$ cat config.mk
export PLATFORM = asap7
export DESIGN_NAME = zynq_aes_top
export DESIGN_NICKNAME = d
export VERILOG_FILES = /design/src/rtl/zynq_aes_top.sv
export SDC_FILE = /design/constraint.sdc
export NUM_CORES = 2
export LEC_CHECK = 0
export ABC_AREA = 1
export BUFFER_PORTS_ARGS = -buffer_cell BUFx2_ASAP7_75t_R
export CORE_MARGIN = 1.2
export CORE_UTILIZATION = 45
export CORNER = BC
export CTS_BUF_LIST = BUFx2_ASAP7_75t_R BUFx4_ASAP7_75t_R BUFx8_ASAP7_75t_R
export CTS_CLUSTER_SIZE = 16
export DETAILED_ROUTE_END_ITERATION = 7
export GPL_TIMING_DRIVEN = 0
export HOLD_SLACK_MARGIN = 3.0
export PLACE_DENSITY = 0.68
export SYNTH_ARGS = -nofsm -noshare
export SYNTH_HDL_FRONTEND = slang
export SYNTH_SLANG_ARGS = --single-unit
$ cat constraint.sdc
# times in ps, capacitances in fF
create_clock -name aclk -period 1410 [get_ports aclk]
set_clock_uncertainty 5 [all_clocks]
set_input_delay 70.5 -clock aclk [delete_from_list [all_inputs] [get_ports aclk]]
set_output_delay 70.5 -clock aclk [all_outputs]
set_load 1 [all_outputs]
$ cat src/rtl/zynq_aes_top.sv
// zynq_aes_top: AXI4-Stream request parser with ECB/CBC chaining in front of an
// external iterative AES round engine; each result block streams back as 4 words.
module zynq_aes_top #(
  parameter int DATA_W = 32
) (
  input  logic              aclk,
  input  logic              areset,
  input  logic [DATA_W-1:0] s00_axis_tdata,
  input  logic              s00_axis_tvalid,
  output logic              s00_axis_tready,
  input  logic              s00_axis_tlast,
  output logic [DATA_W-1:0] m00_axis_tdata,
  output logic              m00_axis_tvalid,
  input  logic              m00_axis_tready,
  output logic              m00_axis_tlast,
  output logic              eng_start,
  output logic              eng_decrypt,
  output logic [127:0]      eng_key,
  output logic [127:0]      eng_din,
  input  logic              eng_done,
  input  logic [127:0]      eng_dout
);
  typedef enum logic [2:0] {IDLE, KEY, IV, DATA_IN, ENGINE, DATA_OUT} state_t;

  state_t       state;
  logic [1:0]   word_cnt;
  logic         cbc;
  logic         iv_flag;
  logic         last_blk;
  logic [95:0]  stage;
  logic [127:0] blk;
  logic [127:0] chain;
  logic [127:0] result;
  logic [127:0] full_blk;
  logic [127:0] eng_res;
  logic         s_hs;
  logic         m_hs;
  logic         word3;

  // Stream words are little-endian while block byte 0 is the MSB, so each word is byte-swapped.
  function automatic logic [31:0] bswap(input logic [31:0] w);
    return {w[7:0], w[15:8], w[23:16], w[31:24]};
  endfunction

  assign s_hs     = s00_axis_tvalid & s00_axis_tready;
  assign m_hs     = m00_axis_tvalid & m00_axis_tready;
  assign word3    = (word_cnt == 2'd3);
  assign full_blk = {stage, bswap(s00_axis_tdata)};
  assign eng_res  = (cbc && eng_decrypt) ? (eng_dout ^ chain) : eng_dout;

  always_ff @(posedge aclk or posedge areset) begin
    if (areset) begin
      state           <= IDLE;
      word_cnt        <= 2'd0;
      cbc             <= 1'b0;
      iv_flag         <= 1'b0;
      last_blk        <= 1'b0;
      stage           <= '0;
      blk             <= '0;
      chain           <= '0;
      result          <= '0;
      s00_axis_tready <= 1'b0;
      m00_axis_tdata  <= '0;
      m00_axis_tvalid <= 1'b0;
      m00_axis_tlast  <= 1'b0;
      eng_start       <= 1'b0;
      eng_decrypt     <= 1'b0;
      eng_key         <= '0;
      eng_din         <= '0;
    end else begin
      eng_start <= 1'b0;
      case (state)
        IDLE: begin
          s00_axis_tready <= 1'b1;
          if (s_hs) begin
            eng_decrypt <= ~s00_axis_tdata[0];
            cbc         <= s00_axis_tdata[2];
            iv_flag     <= s00_axis_tdata[3];
            word_cnt    <= 2'd0;
            if (s00_axis_tlast)         state <= IDLE;
            else if (s00_axis_tdata[1]) state <= KEY;
            else if (s00_axis_tdata[3]) state <= IV;
            else                        state <= DATA_IN;
          end
        end
        KEY: begin
          if (s_hs) begin
            stage    <= full_blk[95:0];
            word_cnt <= word_cnt + 2'd1;
            if (word3) begin
              eng_key <= full_blk;
              if (s00_axis_tlast) state <= IDLE;
              else if (iv_flag)   state <= IV;
              else                state <= DATA_IN;
            end else if (s00_axis_tlast) begin
              state <= IDLE;
            end
          end
        end
        IV: begin
          if (s_hs) begin
            stage    <= full_blk[95:0];
            word_cnt <= word_cnt + 2'd1;
            if (word3) begin
              chain <= full_blk;
              state <= s00_axis_tlast ? IDLE : DATA_IN;
            end else if (s00_axis_tlast) begin
              state <= IDLE;
            end
          end
        end
        DATA_IN: begin
          if (s_hs) begin
            stage    <= full_blk[95:0];
            word_cnt <= word_cnt + 2'd1;
            if (word3) begin
              blk             <= full_blk;
              eng_din         <= (cbc && !eng_decrypt) ? (full_blk ^ chain) : full_blk;
              eng_start       <= 1'b1;
              last_blk        <= s00_axis_tlast;
              s00_axis_tready <= 1'b0;
              state           <= ENGINE;
            end else if (s00_axis_tlast) begin
              state <= IDLE;
            end
          end
        end
        ENGINE: begin
          if (eng_done) begin
            // The chain always tracks the ciphertext side of the block just processed.
            chain           <= eng_decrypt ? blk : eng_dout;
            result          <= eng_res;
            m00_axis_tdata  <= bswap(eng_res[127:96]);
            m00_axis_tvalid <= 1'b1;
            m00_axis_tlast  <= 1'b0;
            word_cnt        <= 2'd0;
            state           <= DATA_OUT;
          end
        end
        DATA_OUT: begin
          if (m_hs) begin
            word_cnt <= word_cnt + 2'd1;
            if (word3) begin
              m00_axis_tvalid <= 1'b0;
              m00_axis_tlast  <= 1'b0;
              s00_axis_tready <= 1'b1;
              state           <= last_blk ? IDLE : DATA_IN;
            end else begin
              result         <= {result[95:0], 32'h0};
              m00_axis_tdata <= bswap(result[95:64]);
              m00_axis_tlast <= last_blk && (word_cnt == 2'd2);
            end
          end
        end
        default: state <= IDLE;
      endcase
    end
  end
endmodule

==> impl_metrics.py <==
metrics = {
    "synth": {
        "ys_ff_latch": 749,
        "seq_area_frac_synth_pct": 46.30,
        "avgSynthCellArea_um2": 0.1391,
        "synthCells": 4409,
        "synth.cell_area_um2": 613.3,
        "synth_cell_type_count": 28,
        "yosysWarnings": 1,
    },
    "floorplan": {
        "die_w_um": 39.32,
        "num_rows": 136,
        "start_util_pct": 45.35,
        "coreArea_mm2": 0.001352,
        "dieHeight_um": 39.32,
        "die_area_mm2": 0.001546,
        "io_pins": 459,
    },
    "clock_network": {
        "cts-resized-gates": 0,
        "htree_levels": 3,
        "insertion_delay_ps": 75,
        "clock_path_buffers": 3,
        "cts_buffers": 90,
        "cts_tree": "done",
        "clkTransAtPathRegs_ps": 11,
        "root_buffer": "BUFx8",
        "clock-sinks": 749,
    },
    "worst_setup_path": {
        "ff2ff_path_depth": 8,
        "crit_arrival_ps": 431,
        "slowest_delay_ps": 37,
        "cp_common_cell": "BUFx16f",
        "crit_fanout": 99,
        "critical_path_required_ps": 1499,
        "r2r-start": "eng_decrypt",
        "start_kind": "primary input",
        "timing.critical_path.slowest_stage_cell": "BUFx16f",
        "r2r_slack_ps": 1069,
        "r2r-end": "result[36]",
        "criticalPathCategory": "in2async",
        "cp-end-kind": "async pin",
        "crit_chain": "BUFx2 -> INVx6 -> BUFx16f -> BUFx16f -> BUFx16f -> BUFx16f -> BUFx16f",
    },
    "detailed_routing": {
        "antenna_left": 0,
        "drt_iter0_markers": 963,
        "firstDrtPassIters": 4,
        "wl_per_cell_um": 2.837,
        "via_per_inst": 7.192,
        "drcViolationCount": 0,
        "wl_um": 17370,
        "vias": 44030,
    },
    "sta": {
        "period_share_pct": 24.29,
        "fmax_mhz": 2920,
        "rsz0062_at_grt": "false",
        "slew_headroom_pct": 26.46,
        "finalSetupViolCount": 0,
        "whs_ps": 11.19,
        "slew_violations": 0,
        "worstMarginPinSlew_ps": 235.3,
        "fin_crit_ps": 342.5,
        "finalHoldViolations": 0,
        "tns_ps": 0,
        "setup_ws_ps": 1067,
    },
    "placement": {
        "dpl_worst_slack_ps": 1076,
        "dp_hpwl_um": 13540,
        "portBuffers": 457,
        "place_inst": 5964,
        "place_congestion": 0.6035,
        "place_area_um2": 692.2,
    },
    "finish": {
        "instances_no_fill": 6122,
        "drive_gt1_share_pct": 20.72,
        "n_fill_cell": 7378,
        "final_cell_mix": "1046 x NOR2x1, 749 x DFFASRHQNx1, 749 x TIEHIx1",
        "syn_to_final_growth_pct": 16.54,
        "fin_nets": 5882,
        "layout_commonest_cell": "NOR2x1",
        "n_antenna_cell": 0,
        "final_core_util_pct": 52.85,
        "design_area_um2": 714.7,
    },
    "power": {
        "pwr_density_cell_mw_per_mm2": 5736,
        "peakVddDrop_v": 0.001626,
        "total_power_mw": 4.100,
        "p_leak_nw": 375.4,
    },
    "global_route": {
        "grt_use_m4_pct": 4.775,
        "grt_usage_pct": 13.24,
        "grt_use_m3_pct": 26.72,
        "top_usage_layer": "M2",
        "gr-total-overflow": 0,
        "first_global_vias": 38773,
        "m2_usage_pct": 30.18,
        "grt_start_max_net_pins": 100,
        "grt_pass1_wl_um": 24590,
    },
    "flow_run": {
        "max_cap_viol_count": 0,
    },
    "hold_path": {
        "worstHoldPathType": "in2async",
    },
    "outcome": {
        "outcome": "finished, final reports clean",
    },
}
## Yosys cell counts, drive strengths merged
cell       count  area (um2)
NOR2        1049       91.94
DFFASRHQN    749       283.9
AO21         587       51.35
INV          540       23.79
OAI21        367       42.81
BUF          288       21.74
AOI21        241       28.11
NAND2        238       21.00
XOR2         224       35.93
OA21          46       4.695
AND3          33       2.887
OR4           19       1.939
OR3           14       1.225
NAND3          6      0.9623
NOR3           2      0.3208
OAI22          2      0.2916
AND4           1      0.1021
AO22           1      0.1312
OR2            1     0.08748
TIEHI          1     0.04374
## critical path: cells and delay by family
family	cells	cell delay (ps)
buf+inv	7	172
## logic make-up (layout without fill, tap and decap cells)
logic type,Yosys count,count (layout),synth area share (%)
and+or+nand+nor,1363,1363,19.64
AOI/OAI and AO/OA,1244,1244,20.77
buffers and inverters,828,1452,7.425
DFF,749,749,46.30
xor gates and xnor gates,224,224,5.858
other,1,749,0.007132
## where the power goes
| part | internal (mW) | switching (mW) | total (mW) |
|---|---|---|---|
| Combinational | 0.876 | 0.945 | 1.82 |
| Clock | 0.378 | 0.300 | 0.678 |
| Sequential | 1.29 | 0.311 | 1.60 |
## registers in the layout (all words and copies together), names as in the netlist, 2 cells and up
register and count:
eng_key 128, state 3, result 96, eng_din 128, m00_axis_tdata 32, stage 96, chain 128, blk 128
word_cnt 2
## what timing repair did
action	CTS	global route
endpoints found under the hold margin	1	0
hold buffers	1	0
setup buffers	0	0
## layout make-up
class	instances	area [um2]	area share, %
Sequential cell	749	283.9	39.73
Multi-Input combinational cell	2831	283.8	39.70
Timing Repair Buffer	467	36.28	5.075
Tie cell	749	32.76	4.584
Inverter	540	23.87	3.339
Buffer	288	21.74	3.042
Clock buffer	138	21.18	2.964
Tap cell	341	9.944	1.391
Clock inverter	19	1.254	0.1754
## how the worst max path moves through the flow
| stage | startpoint | end | slack (ps) | cells after the start |
|---|---|---|---|---|
| floorplan | areset | blk[0] | 611 | 1 |
| global placement | areset | eng_din[19] | 251 | 2 |
| detailed placement | eng_decrypt | result[32] | 1076 | 8 |
| CTS | eng_decrypt | eng_decrypt | 1074 | 4 |
| global route | eng_decrypt | result[32] | 1060 | 8 |
| finish | areset | eng_din[20] | 1067 | 7 |
## layer usage
| layer | vias to the layer above | routed length (um) | share of wire (%) |
|---|---|---|---|
| M1 | 15668 | - | - |
| M2 | 24759 | 5966 | 34 |
| M7 | - | 0 | 0 |
| M3 | 3131 | 8347 | 48 |
| M6 | 0 | 0 | 0 |
| M4 | 470 | 2299 | 13 |
| M5 | 2 | 752 | 4.3 |
Note: power is estimated with default switching activity, not from simulation.
